$ cat src/rtl/logic_unit_arbiter.sv
// Round-robin arbiter that time-shares one bitwise logic unit (OR/AND/XOR/NAND)
// among NREQ requesters, with a valid/ready request side and a held, tagged response.
module logic_unit_arbiter #(
  parameter int WIDTH = 8,
  parameter int NREQ  = 4
) (
  input  logic                       clk,
  input  logic                       reset_n,
  input  logic [NREQ-1:0]            req_valid,
  output logic [NREQ-1:0]            req_ready,
  input  logic [2*NREQ-1:0]          req_op,
  input  logic [WIDTH*NREQ-1:0]      req_inA,
  input  logic [WIDTH*NREQ-1:0]      req_inB,
  output logic                       rsp_valid,
  input  logic                       rsp_ready,
  output logic [$clog2(NREQ)-1:0]    rsp_id,
  output logic [WIDTH-1:0]           rsp_out,
  output logic                       busy
);

  localparam int IDW = $clog2(NREQ);

  typedef enum logic [1:0] {
    ST_IDLE = 2'b00,
    ST_EXEC = 2'b01,
    ST_RESP = 2'b10
  } state_e;

  state_e             state_q, state_d;
  logic [IDW-1:0]     rr_ptr_q, rr_ptr_d;
  logic [1:0]         op_q, op_d;
  logic [WIDTH-1:0]   a_q, a_d;
  logic [WIDTH-1:0]   b_q, b_d;
  logic [IDW-1:0]     id_q, id_d;
  logic               rsp_valid_q, rsp_valid_d;
  logic [IDW-1:0]     rsp_id_q, rsp_id_d;
  logic [WIDTH-1:0]   rsp_out_q, rsp_out_d;

  logic               grant_found_s;
  logic [IDW-1:0]     grant_idx_s;
  logic [NREQ-1:0]    ready_s;

  // Bitwise function of the shared logic array: 00 OR, 01 AND, 10 XOR, 11 NAND.
  function automatic logic [WIDTH-1:0] logic_fn(
    input logic [1:0]       op,
    input logic [WIDTH-1:0] a,
    input logic [WIDTH-1:0] b
  );
    logic [WIDTH-1:0] r;
    case (op)
      2'b00:   r = a | b;
      2'b01:   r = a & b;
      2'b10:   r = a ^ b;
      2'b11:   r = ~(a & b);
      default: r = {WIDTH{1'b0}};
    endcase
    return r;
  endfunction

  // Round-robin search: first valid requester starting at rr_ptr, wrapping modulo NREQ.
  always_comb begin
    grant_found_s = 1'b0;
    grant_idx_s   = {IDW{1'b0}};
    for (int k = 0; k < NREQ; k++) begin
      if (!grant_found_s && req_valid[(int'(rr_ptr_q) + k) % NREQ]) begin
        grant_found_s = 1'b1;
        grant_idx_s   = IDW'((int'(rr_ptr_q) + k) % NREQ);
      end else begin
        grant_found_s = grant_found_s;
      end
    end
  end

  // Only the granted requester sees ready, and only while idle and out of reset.
  always_comb begin
    ready_s = {NREQ{1'b0}};
    if (reset_n && (state_q == ST_IDLE) && grant_found_s) begin
      ready_s[grant_idx_s] = 1'b1;
    end else begin
      ready_s = {NREQ{1'b0}};
    end
  end

  // Next-state logic for the IDLE -> EXEC -> RESP sequencer.
  always_comb begin
    state_d     = state_q;
    rr_ptr_d    = rr_ptr_q;
    op_d        = op_q;
    a_d         = a_q;
    b_d         = b_q;
    id_d        = id_q;
    rsp_valid_d = rsp_valid_q;
    rsp_id_d    = rsp_id_q;
    rsp_out_d   = rsp_out_q;
    case (state_q)
      ST_IDLE: begin
        if (grant_found_s) begin
          op_d     = req_op[2*int'(grant_idx_s) +: 2];
          a_d      = req_inA[WIDTH*int'(grant_idx_s) +: WIDTH];
          b_d      = req_inB[WIDTH*int'(grant_idx_s) +: WIDTH];
          id_d     = grant_idx_s;
          rr_ptr_d = IDW'((int'(grant_idx_s) + 1) % NREQ);
          state_d  = ST_EXEC;
        end else begin
          state_d  = ST_IDLE;
        end
      end
      ST_EXEC: begin
        rsp_out_d   = logic_fn(op_q, a_q, b_q);
        rsp_id_d    = id_q;
        rsp_valid_d = 1'b1;
        state_d     = ST_RESP;
      end
      ST_RESP: begin
        // Returning to IDLE here means no accept can coincide with the response handshake.
        if (rsp_ready) begin
          rsp_valid_d = 1'b0;
          state_d     = ST_IDLE;
        end else begin
          state_d     = ST_RESP;
        end
      end
      default: begin
        rsp_valid_d = 1'b0;
        state_d     = ST_IDLE;
      end
    endcase
  end

  // State, captured operation and response registers.
  always_ff @(posedge clk or negedge reset_n) begin
    if (!reset_n) begin
      state_q     <= ST_IDLE;
      rr_ptr_q    <= {IDW{1'b0}};
      op_q        <= 2'b00;
      a_q         <= {WIDTH{1'b0}};
      b_q         <= {WIDTH{1'b0}};
      id_q        <= {IDW{1'b0}};
      rsp_valid_q <= 1'b0;
      rsp_id_q    <= {IDW{1'b0}};
      rsp_out_q   <= {WIDTH{1'b0}};
    end else begin
      state_q     <= state_d;
      rr_ptr_q    <= rr_ptr_d;
      op_q        <= op_d;
      a_q         <= a_d;
      b_q         <= b_d;
      id_q        <= id_d;
      rsp_valid_q <= rsp_valid_d;
      rsp_id_q    <= rsp_id_d;
      rsp_out_q   <= rsp_out_d;
    end
  end

  assign req_ready = ready_s;
  assign rsp_valid = rsp_valid_q;
  assign rsp_id    = rsp_id_q;
  assign rsp_out   = rsp_out_q;
  assign busy      = (state_q != ST_IDLE);

endmodule

$ cat config.mk
export PLATFORM = ihp-sg13g2
export DESIGN_NAME = logic_unit_arbiter
export DESIGN_NICKNAME = d
export VERILOG_FILES = /design/src/rtl/logic_unit_arbiter.sv
export SDC_FILE = /design/constraint.sdc
export NUM_CORES = 1
export LEC_CHECK = 0
export ABC_AREA = 1
export BUFFER_PORTS_ARGS = -buffer_cell sg13g2_buf_2
export CAP_MARGIN = 20
export CORE_MARGIN = 20
export CORE_UTILIZATION = 23
export DETAILED_ROUTE_END_ITERATION = 10
export PLACE_DENSITY = 0.39
export SLEW_MARGIN = 20
export SYNTH_ARGS = -nofsm -noshare
export SYNTH_HDL_FRONTEND = slang
export SYNTH_SLANG_ARGS = --single-unit
$ cat constraint.sdc
create_clock -name clk -period 1.6 [get_ports clk]
set_clock_uncertainty 0.2 [all_clocks]
set_input_delay 0.08 -clock clk [delete_from_list [all_inputs] [get_ports clk]]
set_output_delay 0.08 -clock clk [all_outputs]
set_load 0.01 [all_outputs]
**Word level (Yosys, flattened, before mapping)**

Cells that the tools add are included.

- Add/subtract/negate cells: 4
- Magnitude comparators: 6
- Equal/unequal tests: 6
- Shifts and indexed selects: 3
- Muxes and demuxes: 28
- Bitwise operators: 8
- Reduce and logical (&&, ||, !) cells: 17

Operator list:

| kind | number |
|---|---|
| 32-bit by 6-bit variable part select with 8-bit output | 2 |
| 8-bit one-hot mux with 4 select lines | 1 |
| 1-bit two-way mux | 14 |
| 3-bit by 4-bit less-than comparator with 1-bit output (second input constant) | 3 |
| 2-bit two-way mux | 5 |
| 8-bit AND | 1 |
| 1-bit binary-select mux with 2-bit select | 4 |
| 8-bit NOT | 1 |
| 8-bit OR | 1 |
| 8-bit by 4-bit variable part select with 2-bit output | 1 |
| 8-bit XOR | 1 |
| 2-bit == test (second input constant) | 3 |
| 1-bit logical AND | 6 |
| 2-bit by 3-bit less-than comparator with 1-bit output (second input constant) | 2 |
| 2-bit one-hot mux with 3 select lines | 1 |
| 2-bit OR reduction | 3 |
| 2-bit by 1-bit adder with 2-bit output (second input constant) | 2 |
| 2-bit adder (second input constant) | 2 |
| 2-bit by 1-bit == test with 1-bit output (second input constant) | 2 |
| 2-bit zero test | 2 |
| 4-bit two-way mux | 1 |
| 2-bit AND reduction | 2 |
| 1-bit AND (first input constant) | 3 |
| 1-bit zero test | 3 |
| 6 further kinds | 6 |

- Bits in registers: 35
- Input port bits: 79
- Output and inout port bits: 16
- Word-level logic and storage cells: 81

**Depth between registers and ports, before layout**

Gate-level depths: netlist of run 1.

- Word-level depth: 19
- Mapped depth: 16
- Mapped depth without buffers: 14

**Worst setup path before layout of run 1**

OpenSTA, ideal clock, no wires.

- Kind: register to register
- Start point: register rr_ptr_q[0]
- End point: register b_q[7]
- Setup time: 0.120 ns
- Data arrival time: 1.156 ns
- Required time: 1.280 ns
- Path slack: 0.124 ns
- Stages on the path, launching flop included: 14
- Path buffers: 3
- Clock period less this slack: 1.476 ns
- Path through: dfrbpq_1 buf_8 xnor2_1 nor2_1 nor2_2 nand2_1 nand3_1 nand2_1 buf_4 nor2_2 buf_4 a21oi_1 nor2b_1 nor2_1

- Cells in the longest elaborated chain, start to end: 13
- Elaborated cells between the ends (all ways): 30
- Classes of those cells: add/sub (3); shift (1); mux (19); reduce/logical (7)

Ends and longest elaborated chain:

| item | RTL line | text |
|---|---|---|
| from (decl) | 30 | `logic [IDW-1:0] rr_ptr_q, rr_ptr_d;` |
| from (signal assigned) | 134 | `rr_ptr_q <= {IDW{1'b0}};` |
| from (signal assigned) | 144 | `rr_ptr_q <= rr_ptr_d;` |
| 2-bit by 1-bit adder with 2-bit output / 1-bit binary-select mux with 2-bit select (equally long branches) | 65, 67 |  |
| 1-bit binary-select mux with 2-bit select / 1-bit two-way mux (equally long branches) | 65 | `if (!grant_found_s && req_valid[(int'(rr_ptr_q) + k) % NREQ]) begin` |
| 1-bit two-way mux (implied by the code) | 65 |  |
| 1-bit two-way mux (implied by the code) / 1-bit zero test (equally long branches) | 65 |  |
| 1-bit logical AND | 65 |  |
| 1-bit two-way mux | 65 |  |
| 1-bit zero test | 65 |  |
| 1-bit logical AND | 65 |  |
| 1-bit two-way mux | 65 |  |
| 1-bit zero test | 65 |  |
| 1-bit logical AND | 65 |  |
| 2-bit two-way mux / 1-bit two-way mux (equally long branches) | 65 |  |
| 32-bit by 6-bit variable part select with 8-bit output / 2-bit AND reduction (equally long branches) | -- |  |
| to (signal assigned) | 137 | `b_q <= {WIDTH{1'b0}};` |
| to (decl) | 33 | `logic [WIDTH-1:0] b_q, b_d;` |

Parallel ways exist; a longest one is shown, timed or not. The select of a mux whose other input is x is not followed.
A chain may end at the register's enable or synchronous reset.

**Worst setup path after layout of run 1**

- Start point: register rr_ptr_q[0]
- End point: register a_q[2]

- Cells in the longest elaborated chain, start to end: 13
- Elaborated cells between the ends (all ways): 30
- Classes of those cells: add/sub (3); shift (1); mux (19); reduce/logical (7)

Ends and longest elaborated chain:

| item | RTL line | text |
|---|---|---|
| 2-bit by 1-bit adder with 2-bit output / 1-bit binary-select mux with 2-bit select (equally long branches) | 65, 67 |  |
| 1-bit binary-select mux with 2-bit select / 1-bit two-way mux (equally long branches) | 65 |  |
| 1-bit two-way mux (implied by the code) | 65 |  |
| 1-bit two-way mux (implied by the code) / 1-bit zero test (equally long branches) | 65 |  |
| 1-bit logical AND | 65 |  |
| 1-bit two-way mux | 65 |  |
| 1-bit zero test | 65 |  |
| 1-bit logical AND | 65 |  |
| 1-bit two-way mux | 65 |  |
| 1-bit zero test | 65 |  |
| 1-bit logical AND | 65 |  |
| 2-bit two-way mux / 1-bit two-way mux (equally long branches) | 65 |  |
| 32-bit by 6-bit variable part select with 8-bit output / 2-bit AND reduction (equally long branches) | -- |  |
| to (signal assigned) | 136 | `a_q <= {WIDTH{1'b0}};` |
| to (decl) | 32 | `logic [WIDTH-1:0] a_q, a_d;` |

Parallel ways exist; a longest one is shown, timed or not. The select of a mux whose other input is x is not followed.

==> flow_summary.json, run 1 <==
{
  "run_status": "finished with violations",
  "violations": "setup timing",
  "grt_util_metal2_pct": 13.7,
  "clockBufferDepth": 2,
  "via_count_of_the_first_global_routing_pass": 3244,
  "critical-path-max-stage-delay_ns": 0.21,
  "grt_start_max_net_pins": 9,
  "grt.metal3_usage_pct": 9.78,
  "min_cycle_time_layout_ns": 1.75,
  "timing_worst_setup_path_type": "flop to flop",
  "post_synth_and_or_nand_nor_area_fraction_pct": 45.3,
  "dr.pass1.iters": 4,
  "antenna_found_initial": 0,
  "hold_path_end": "a_q[6]",
  "final_max_slew_viol_count": 0,
  "netlist_area_before_placement_mm2": 0.00459,
  "num_antenna_cells": 0,
  "path_buf_inv": 4,
  "hold-path-cell-count": 5,
  "drc_errors": 0,
  "finalWeightedCongestion": 0.570,
  "cts.sink_count": 35,
  "tightestPinTransition_ns": 0.325,
  "final_cell_count_without_fillers": 572,
  "flow.area_growth_from_synthesis_pct": 52.5,
  "grt_pass1_wl_um": 21200,
  "critical_path_cell_sequence": "buf_8, xnor2_1, buf_1, nand4_1, nand3_1, buf_1, nor2_2, buf_8, nand2_2, nand3_1, nor2b_1, nor2_1",
  "detailroute.wirelength.metal3_um": 6620,
  "synth.avg_cell_area_um2": 12.0,
  "core-area_mm2": 0.0191,
  "timing.final.crit_share_pct": 109,
  "io_buffer_count": 94,
  "finalHoldViolCount": 0,
  "crit_arrival_ns": 1.60,
  "chipWidth_um": 181,
  "clk-insertion-delay-late_ns": 0.17,
  "globalRoute.totalOverflow": 0,
  "start_util_pct": 24.0,
  "drv_fanout": 0,
  "synth_seq_cells": 35,
  "synthesis.instances": 383,
  "metal2_length_um": 7250,
  "cts_root_buf": "sg13g2_buf_8",
  "drive_gt1_share_pct": 36.7,
  "achievable-frequency_mhz": 572,
  "path_max_fanout": 7,
  "post_synth_xor_area_fraction_pct": 0.632,
  "setup-violations-final": 22,
  "wl_per_cell_um": 24.6,
  "cts-buffers-inserted": 9,
  "detailed_placement_hpwl_um": 11200,
  "height_of_the_chip_um": 181,
  "layout_net_count": 648,
  "wl_metal4_um": 181,
  "main_combinational_cell_family_by_area_after_synthesis": "simple AND/OR/NAND/NOR gates",
  "post_synth_num_cell_types": 26,
  "setup_repair_after_global_routing_missed_its_margin": "yes",
  "final.setup.worst_slack_ns": -0.147,
  "reg2reg_from": "rr_ptr_q[0]",
  "floorplan.tapcells": 0,
  "totalWireLength_um": 14000,
  "worst-r2r-cell-count": 12,
  "first_iter_violations": 113,
  "endpoint_kind": "flop",
  "worstHoldStart": "req_inA[14]",
  "detail_route.vias_per_cell": 5.17,
  "design.die.area_mm2": 0.0329,
  "core.rowCount": 36,
  "numPlacedInstances": 525,
  "levels_on_crit_path": 12,
  "ant_nets": 0,
  "global_route_track_usage_on_metal4_pct": 0,
  "crit_path_launch_type": "flop",
  "muxShareOfSynthArea_pct": 0.395,
  "yosysSeqAreaShare_pct": 37.4,
  "detailed_route_via_count": 2959,
  "top_level_ports": 95,
  "fin_util_pct": 36.6,
  "top_usage_layer": "Metal2",
  "grt_use_total_pct": 5.76,
  "clk_pin_slew_worst_paths_ns": 0.03,
  "largest_delay_contributor_family_on_the_critical_path": "simple AND/OR/NAND/NOR gates",
  "reg2reg_setup_slack_ns": -0.15,
  "htree_num_levels": 3,
  "max_capacitance_violation_count": 0,
  "yosysWarnings": 1,
  "max-slew-margin-rel_pct": 87.1,
  "synthFlopType": "sg13g2_dfrbpq_1",
  "worst_hold_path_type": "input port to flop",
  "critical_path_required_ns": 1.46,
  "compound_gate_portion_of_the_synthesized_area_pct": 6.52,
  "crit_path_top_delay_cell": "sg13g2_dfrbpq_2",
  "postSynthNetCount": 462,
  "regToRegEndpoint": "a_q[2]",
  "tritoncts": "done"
}
## final cells by class
type | instances | area, um^2
Clock inverter | 5 | 27.2
Fill cell | 1318 | 12100
Timing Repair Buffer | 194 | 2090
Inverter | 42 | 241
Sequential cell | 35 | 1720
Multi-Input combinational cell | 287 | 2710
Clock buffer | 9 | 212
## worst max path at each step
stage	end	slack [ns]	from
3_3_place_gp	a_q[1]	-0.27	rr_ptr_q[0]
2_1_floorplan	b_q[7]	0.12	rr_ptr_q[0]
4_1_cts	req_ready[0]	-0.13	rr_ptr_q[0]
6_report	a_q[2]	-0.15	rr_ptr_q[0]
5_1_grt	a_q[2]	-0.25	rr_ptr_q[0]
3_5_place_dp	b_q[4]	-0.28	rr_ptr_q[0]
## logic make-up after synthesis
logic type	count (synthesis)
flip-flops	35
buffers and inverters	61
multiplexers	1
AO/OA/AOI/OAI	31
AND/OR/NAND/NOR	253
XOR/XNOR	2
## per-layer routing
| metal | up-vias | share of wire [%] |
|---|---|---|
| Metal1 | 1635 | - |
| Metal2 | 1295 | 52 |
| Metal3 | 29 | 47 |
| Metal4 | 0 | 1.3 |
| Metal5 | - | 0 |
## cells in the mapped netlist (2+ instances only)
library cell | count | area [um^2]
sg13g2_nand2_2 | 2 | 21.8
sg13g2_buf_8 | 2 | 47.2
sg13g2_nor2b_1 | 26 | 236
sg13g2_nand3b_1 | 5 | 63.5
sg13g2_a21oi_1 | 12 | 109
sg13g2_o21ai_1 | 10 | 90.7
sg13g2_nand2_1 | 105 | 762
sg13g2_buf_4 | 5 | 72.6
sg13g2_nor2_1 | 34 | 247
sg13g2_buf_2 | 6 | 54.4
sg13g2_nor4_1 | 2 | 21.8
sg13g2_a22oi_1 | 8 | 86.8
sg13g2_dfrbpq_1 | 35 | 1710
sg13g2_nor3_1 | 21 | 191
sg13g2_nand3_1 | 51 | 463
sg13g2_inv_1 | 41 | 223
sg13g2_nor2_2 | 4 | 43.5
sg13g2_buf_1 | 6 | 43.5
## placed cells by master (no fill, tap or decap), drive strengths merged
cell type,count
buf,188
nand2,107
nand3,51
inv,47
nor2,38
dfrbpq,35
nor2b,27
nor3,21
dlygate4sd3,15
a21oi,12
o21ai,10
a22oi,8
nand3b,5
nor4,2
xnor2,1
nand4,1
xor2,1
nand2b,1
mux2,1
a21o,1
## state kept, by name, indices dropped and copies added, names as in the netlist
| register | count |
|---|---|
| a_q | 8 |
| b_q | 8 |
| id_q | 2 |
| op_q | 2 |
| rr_ptr_q | 2 |
| rsp_id | 2 |
| rsp_out | 8 |
| rsp_valid | 1 |
| state_q | 2 |
## timing repair
| action | in CTS | in global routing |
|---|---|---|
| pin swaps | 30 | 33 |
| gates cloned | 0 | 0 |
| setup buffers | 13 | 12 |
| hold endpoints to repair | 17 | 0 |
| setup endpoints to repair | 24 | 26 |
| gates resized for setup | 57 | 34 |
| hold buffers | 15 | 0 |
## through the flow
| step | setup slack (ns) | hold WS [ns] | setup TNS, ns | instance area, um^2 |
|---|---|---|---|---|
| after CTS | -0.127 | 0.000632 | -2.08 | 6770 |
| after detailed placement | -0.277 | 0.0803 | -3.53 | 5900 |
| final | -0.147 | 0.000438 | -1.99 | 7000 |
| after floorplan | 0.124 | -0.0230 | 0 | 4590 |
| after global placement | -0.271 | 0.0815 | -3.30 | 5900 |
| after global routing | -0.248 | 0.000277 | -4.65 | 7000 |
## worst reg2reg max path, stage by stage, from the launching register on
cell and delay (ns):
sg13g2_dfrbpq_2 0.21, sg13g2_buf_8 0.09, sg13g2_xnor2_1 0.14, sg13g2_buf_1 0.11
sg13g2_nand4_1 0.18, sg13g2_nand3_1 0.15, sg13g2_buf_1 0.11, sg13g2_nor2_2 0.06
sg13g2_buf_8 0.09, sg13g2_nand2_2 0.03, sg13g2_nand3_1 0.10, sg13g2_nor2b_1 0.11
sg13g2_nor2_1 0.05
Power of run 1 is not shown: default switching activity piles up to over one toggle a cycle in this logic, so the estimate is an artifact.
==> run 2, diff against run 1 <==
--- a/config.mk
+++ b/config.mk
@@ -9,9 +9,9 @@
 export BUFFER_PORTS_ARGS = -buffer_cell sg13g2_buf_2
 export CAP_MARGIN = 20
 export CORE_MARGIN = 20
-export CORE_UTILIZATION = 23
+export CORE_UTILIZATION = 53
 export DETAILED_ROUTE_END_ITERATION = 10
-export PLACE_DENSITY = 0.39
+export PLACE_DENSITY = 0.8
 export SLEW_MARGIN = 20
 export SYNTH_ARGS = -nofsm -noshare
 export SYNTH_HDL_FRONTEND = slang
==> run 2 against run 1 <==
Against the previous run: the flow now stops in 5_1_grt; area after synthesis unchanged; synthesized cell count unchanged.
==> flow_summary.json, run 2 <==
{
  "yosysWarnings": 1,
  "cts_root_buf": "sg13g2_buf_4",
  "last-stage-reached": "5_1_grt",
  "chipWidth_um": 133,
  "endpoint_type": "primary output",
  "run.stop_error": "[ERROR DPL-0038] Utilization greater than 100%, impossible to legalize",
  "synth_area_leaders": "sg13g2_dfrbpq_1 (37%), sg13g2_nand2_1 (17%), sg13g2_nand3_1 (10%)",
  "height_of_the_chip_um": 133,
  "run_status": "stopped before the end",
  "postSynthNetCount": 462,
  "share_of_the_synthesized_area_in_the_top_cell_type_pct": 37.4,
  "place_ws_ns": -0.196,
  "start_util_pct": 57.0,
  "cts-buffers-inserted": 9,
  "yosys-top-cells-count": "sg13g2_nand2_1 (105), sg13g2_nand3_1 (51), sg13g2_inv_1 (41)",
  "synth_seq_cells": 35,
  "synthesis.instances": 383,
  "detailed_placement_hpwl_um": 9850,
  "yosysSeqAreaShare_pct": 37.4,
  "netlist_area_before_placement_mm2": 0.00459,
  "finalWeightedCongestion": 0.615,
  "post_synth_num_cell_types": 26,
  "io_buffer_count": 94,
  "cts.sink_count": 35,
  "synth.most_common_cell": "sg13g2_nand2_1",
  "synth_top_area_cell": "sg13g2_dfrbpq_1",
  "synth.avg_cell_area_um2": 12.0,
  "timing.grt.repair.worst_endpoint": "req_ready[3]",
  "dpl-instance-area_mm2": 0.00583,
  "synthFlopType": "sg13g2_dfrbpq_1",
  "top_level_ports": 95,
  "grt_start_max_net_pins": 9,
  "numPlacedInstances": 519,
  "clockBufferDepth": 2,
  "htree_num_levels": 3,
  "core.rowCount": 23
}
[run 2: cells by family after synthesis]
group	after synthesis	share of synthesized area, %
buffers and inverters	61	9.76
multiplexers	1	0.395
AO/OA/AOI/OAI	31	6.52
flip-flops	35	37.4
XOR/XNOR	2	0.632
AND/OR/NAND/NOR	253	45.3
[run 2: per-stage QoR]
stage / TNS (ns) / hold slack, ns
4_1_cts: -0.964 / 0.000911
3_5_place_dp: -2.31 / 0.0801
3_3_place_gp: -1.61 / 0.0756
2_1_floorplan: 0 / -0.0230
[run 2: timing repair]
action	in CTS
hold buffers	64
pin swaps	24
gates cloned	0
setup buffers	20
setup endpoints to repair	23
endpoints found under the hold margin	24
gates resized for setup	79
==> run 3, diff against run 2 <==
--- a/config.mk
+++ b/config.mk
@@ -9,9 +9,9 @@
 export BUFFER_PORTS_ARGS = -buffer_cell sg13g2_buf_2
 export CAP_MARGIN = 20
 export CORE_MARGIN = 20
-export CORE_UTILIZATION = 53
+export CORE_UTILIZATION = 40
 export DETAILED_ROUTE_END_ITERATION = 10
-export PLACE_DENSITY = 0.8
+export PLACE_DENSITY_LB_ADDON = 0.15
 export SLEW_MARGIN = 20
 export SYNTH_ARGS = -nofsm -noshare
 export SYNTH_HDL_FRONTEND = slang
==> run 3 against run 2 <==
Against the previous run: the flow now finishes, with violations (setup timing).
==> flow_summary.json, run 3 (same netlist as run 1, synthesis figures left out) <==
{
  "first_iter_violations": 368,
  "height_of_the_chip_um": 147,
  "final_cell_count_without_fillers": 628,
  "endpoint_kind": "primary output",
  "floorplan.tapcells": 0,
  "cts-buffers-inserted": 9,
  "ant_nets": 0,
  "detail_route.vias_per_cell": 5.87,
  "clk_pin_slew_worst_paths_ns": 0.04,
  "io_buffer_count": 94,
  "clockBufferDepth": 2,
  "antenna_found_initial": 0,
  "numPlacedInstances": 520,
  "totalWireLength_um": 16800,
  "run_status": "finished with violations",
  "chipWidth_um": 147,
  "violations": "setup timing",
  "max_capacitance_violation_count": 0,
  "detailed_route_via_count": 3687,
  "critical_path_cell_sequence": "buf_8, buf_1, xor2_1, nor2_2, nor2_2, nand3_1, buf_1, nor2b_2, buf_8, buf_8, nor4_2, buf_2",
  "grt_start_max_net_pins": 9,
  "flow.area_growth_from_synthesis_pct": 68.8,
  "cts.sink_count": 35,
  "worst_hold_path_type": "input port to flop",
  "layout_net_count": 704,
  "finalWeightedCongestion": 0.624,
  "layout_commonest_cell": "sg13g2_buf_2",
  "final.setup.worst_slack_ns": -0.310,
  "crit_path_top_delay_cell": "sg13g2_dfrbpq_2",
  "via_count_of_the_first_global_routing_pass": 3497,
  "tightestPinTransition_ns": 0.301,
  "dr.pass1.iters": 4,
  "critical-path-max-stage-delay_ns": 0.23,
  "detailroute.wirelength.metal3_um": 7120,
  "path_max_fanout": 5,
  "grt_pass1_wl_um": 22700,
  "final_max_slew_viol_count": 0,
  "globalRoute.totalOverflow": 0,
  "drv_fanout": 0,
  "crit_arrival_ns": 1.63,
  "core-area_mm2": 0.0109,
  "tritoncts": "done",
  "min_cycle_time_layout_ns": 1.91,
  "drive_gt1_share_pct": 32.8,
  "core.rowCount": 27,
  "grt_use_total_pct": 9.34,
  "timing_worst_setup_path_type": "flop to primary output",
  "start_util_pct": 42.2,
  "finalHoldViolCount": 0,
  "cts_root_buf": "sg13g2_buf_4",
  "layout.filler_cells": 484,
  "critical-path-top-cell-by-count": "sg13g2_buf_8",
  "detailed_placement_hpwl_um": 9480,
  "setup_repair_after_global_routing_missed_its_margin": "yes",
  "final_area_mm2": 0.00775,
  "num_antenna_cells": 0,
  "wl_per_cell_um": 26.7,
  "max-slew-margin-rel_pct": 88.0,
  "drc_errors": 0,
  "wl_metal4_um": 1980,
  "critical_path_required_ns": 1.32,
  "design.die.area_mm2": 0.0216,
  "achievable-frequency_mhz": 523,
  "top_level_ports": 95,
  "metal2_length_um": 7650,
  "dpl-instance-area_mm2": 0.00576,
  "crit_path_launch_type": "flop",
  "htree_num_levels": 3,
  "final_cell_mix": "sg13g2_buf_2 (107), sg13g2_nand2_1 (78), sg13g2_dlygate4sd3_1 (67)",
  "timing.final.crit_share_pct": 119,
  "setup-violations-final": 24,
  "clk-insertion-delay-late_ns": 0.22
}
run 3: area by class of cell:
type	count	area, um^2	area share [%]
timing repair buffer	250	2920	37.7
clock inverter	5	27.2	0.351
inverter	42	238	3.07
clock buffer	9	131	1.69
sequential	35	1720	22.1
multi-input combinational	287	2710	35.0
run 3: stage by stage:
stage / setup TNS (ns) / setup slack, ns / hold slack, ns / util (%)
2_1_floorplan: 0 / 0.124 / -0.0230 / -
3_3_place_gp: -2.48 / -0.196 / 0.0692 / 53.0
3_5_place_dp: -3.04 / -0.199 / 0.0732 / 53.0
4_1_cts: -2.52 / -0.163 / 0.00266 / 67.9
5_1_grt: -8.99 / -0.431 / 0.0382 / 71.3
6_report: -6.09 / -0.310 / 0.0299 / 71.3
run 3: final timing paths:
path / from / to / slack [ns] / cells after the start
max: rr_ptr_q[0] / req_ready[2] / -0.31 / 12
min: req_inA[0] / a_q[0] / 0.03 / 5
max reg2reg: rr_ptr_q[0] / a_q[0] / -0.29 / 15
min reg2reg: state_q[1] / rsp_valid / 0.09 / 1
max in group asynchronous: reset_n / rsp_out[7] / 0.49 / 4
min in group asynchronous: reset_n / rsp_out[0] / 0.25 / 2
run 3: timing repair:
item	in CTS	in global routing
hold buffers	67	0
pin swaps	11	24
gates cloned	0	0
setup endpoints to repair	24	25
gates resized for setup	45	56
setup buffers	16	16
hold endpoints to repair	22	0
run 3: layer usage:
layer	up-vias	global-route usage [%]	share of wire (%)
Metal1	1746	-	-
Metal2	1687	22.7	46
Metal3	250	14.5	42
Metal4	4	1.22	12
Metal5	-	0	0.095
run 3: critical path, delay by kind of cell (launching register included):
family	cells	cell delay [ns]
XOR/XNOR	1	0.16
buffers and inverters	6	0.56
flip-flops	1	0.23
AND/OR/NAND/NOR	5	0.46
Power of run 3 is left out for the same reason.
==> run 4, diff against run 3 <==
--- a/config.mk
+++ b/config.mk
@@ -10,6 +10,7 @@
 export CAP_MARGIN = 20
 export CORE_MARGIN = 20
 export CORE_UTILIZATION = 40
+export CTS_CLUSTER_DIAMETER = 50
 export DETAILED_ROUTE_END_ITERATION = 10
 export PLACE_DENSITY_LB_ADDON = 0.15
 export SLEW_MARGIN = 20
==> constraint.sdc (replaced) <==
create_clock -name clk -period 1.6 [get_ports clk]
set_clock_uncertainty 0.2 [all_clocks]
set_input_delay 0.32 -clock clk [delete_from_list [all_inputs] [get_ports clk]]
set_output_delay 0.32 -clock clk [all_outputs]
set_load 0.01 [all_outputs]
==> run 4 against run 3 <==
Against the previous run: the run still ends with setup timing unresolved; non-clock buffer count is 79 lower; critical path depth decreased by 2; cell area fell by 14%; worst setup slack worse by 0.068 ns; global-route usage fell by 1.9 points; first-iteration DRC count is 59% lower; worst hold slack improved by 0.058 ns.
==> flow_summary.json, run 4 (same netlist as run 1, synthesis figures left out) <==
{
  "layout_net_count": 625,
  "worstHoldStart": "state_q[1]",
  "clk_pin_slew_worst_paths_ns": 0.04,
  "violations": "setup timing",
  "height_of_the_chip_um": 147,
  "drive_gt1_share_pct": 36.4,
  "reg2reg_setup_slack_ns": -0.23,
  "io_buffer_count": 94,
  "critical-path-max-stage-delay_ns": 0.21,
  "fin_tns_setup_ns": -4.74,
  "critical-path-top-cell-by-count": "sg13g2_buf_2",
  "dr.pass1.iters": 4,
  "totalWireLength_um": 12100,
  "clk-insertion-delay-late_ns": 0.22,
  "detail_route.vias_per_cell": 5.23,
  "detailed_route_via_count": 2872,
  "clockBufferDepth": 2,
  "antenna_found_initial": 0,
  "detailed_placement_hpwl_um": 9720,
  "grt_pass1_wl_um": 18300,
  "floorplan.tapcells": 0,
  "max_capacitance_violation_count": 0,
  "hold_path_end": "rsp_valid",
  "final_cell_mix": "sg13g2_buf_2 (107), sg13g2_nand2_1 (86), sg13g2_nand3_1 (51)",
  "ant_nets": 0,
  "tritoncts": "done",
  "grt_use_total_pct": 7.48,
  "crit_path_launch_type": "flop",
  "ctsHoldBuffers": 0,
  "place_ws_ns": -0.243,
  "final_area_mm2": 0.00667,
  "finalHoldViolCount": 0,
  "worst-r2r-cell-count": 18,
  "worst_hold_path_type": "flop to flop",
  "final_max_slew_viol_count": 0,
  "timing.final.crit_share_pct": 124,
  "layout_commonest_cell": "sg13g2_buf_2",
  "tightestPinTransition_ns": 0.296,
  "critical_path.startpoint": "rr_ptr_q[0]",
  "dpl-instance-area_mm2": 0.00592,
  "critical_path_cell_sequence": "buf_8, xnor2_1, nor2_2, o21ai_1, nand2_1, nor2b_2, buf_2, nand2_2, nor3_2, buf_2",
  "achievable-frequency_mhz": 505,
  "crit_arrival_ns": 1.46,
  "drv_fanout": 0,
  "regToRegEndpoint": "a_q[6]",
  "drc_errors": 0,
  "endpoint_kind": "primary output",
  "timing_worst_setup_path_type": "flop to primary output",
  "chipWidth_um": 147,
  "cts.sink_count": 35,
  "finalWeightedCongestion": 0.616,
  "grt_start_max_net_pins": 9,
  "core.rowCount": 27,
  "start_util_pct": 42.2,
  "flow.area_growth_from_synthesis_pct": 45.3,
  "reg2reg_from": "rr_ptr_q[0]",
  "top_level_ports": 95,
  "first_iter_violations": 151,
  "cts-buffers-inserted": 9,
  "core-area_mm2": 0.0109,
  "globalRoute.totalOverflow": 0,
  "max-slew-margin-rel_pct": 88.2,
  "final.setup.worst_slack_ns": -0.379,
  "cts_root_buf": "sg13g2_buf_4",
  "crit_path_top_delay_cell": "sg13g2_dfrbpq_2",
  "path_max_fanout": 8,
  "run_status": "finished with violations",
  "critical_path_required_ns": 1.08,
  "setup_repair_after_global_routing_missed_its_margin": "yes",
  "htree_num_levels": 3,
  "design.die.area_mm2": 0.0216,
  "min_cycle_time_layout_ns": 1.98,
  "layout.filler_cells": 608,
  "hold-path-cell-count": 1,
  "setup-violations-final": 22,
  "wl_per_cell_um": 22.0,
  "via_count_of_the_first_global_routing_pass": 3067,
  "num_antenna_cells": 0
}
==> run 4: cell count changes in the layout (fill, tap and decap cells not counted), moves of 2 or more <==
cell | before | now
sg13g2_nor3_1 | 7 | 5
sg13g2_nand2_1 | 78 | 86
sg13g2_buf_8 | 11 | 18
sg13g2_nand2_2 | 29 | 21
sg13g2_nor3_2 | 14 | 16
sg13g2_nor2_2 | 13 | 11
sg13g2_nor2b_2 | 4 | 2
sg13g2_buf_4 | 16 | 11
sg13g2_dlygate4sd3_1 | 67 | 0
sg13g2_nor2_1 | 25 | 27
sg13g2_nor2b_1 | 23 | 25
sg13g2_buf_1 | 56 | 41
==> run 4: worst max path at each step <==
stage / to / slack [ns]
floorplan: req_ready[2] / -0.004
global placement: b_q[7] / -0.25
detailed placement: a_q[6] / -0.24
CTS: req_ready[0] / -0.34
global route: req_ready[0] / -0.48
finish: req_ready[0] / -0.38
==> run 4: through the flow <==
step	utilization (%)	std cells	hold WS, ns
after floorplan	-	383	0.0629
after global routing	61.3	549	0.0979
after global placement	54.4	521	0.0671
after detailed placement	54.4	521	0.0814
final	61.3	549	0.0882
after CTS	57.4	544	0.0892
==> run 4: critical path: cells and delay by family (launching register included) <==
family	cells	cell delay [ns]
buffers and inverters	3	0.31
XOR/XNOR	1	0.16
AND/OR/NAND/NOR	5	0.43
AO/OA/AOI/OAI	1	0.13
flip-flops	1	0.21
==> run 4: final cells by class <==
type	instances	area (um^2)	area share (%)
Multi-Input combinational cell	287	2690	40.4
Timing Repair Buffer	171	1860	27.9
Sequential cell	35	1720	25.7
Inverter	42	245	3.67
Clock buffer	9	131	1.96
Clock inverter	5	27.2	0.408
==> run 4: repair_timing <==
item	in CTS	in global routing
resized for setup	17	64
pin swaps	6	26
setup buffers	9	15
endpoints found under the setup margin	25	26
==> run 4: layer usage <==
| metal | track usage [%] | routed length [um] | vias to the layer above |
|---|---|---|---|
| Metal2 | 15.9 | 5710 | 1253 |
| Metal4 | 0 | 133 | 2 |
| Metal3 | 14.2 | 6230 | 32 |
| Metal1 | - | - | 1585 |
| Metal5 | 0 | 3 | - |
Power of run 4 is left out for the same reason.
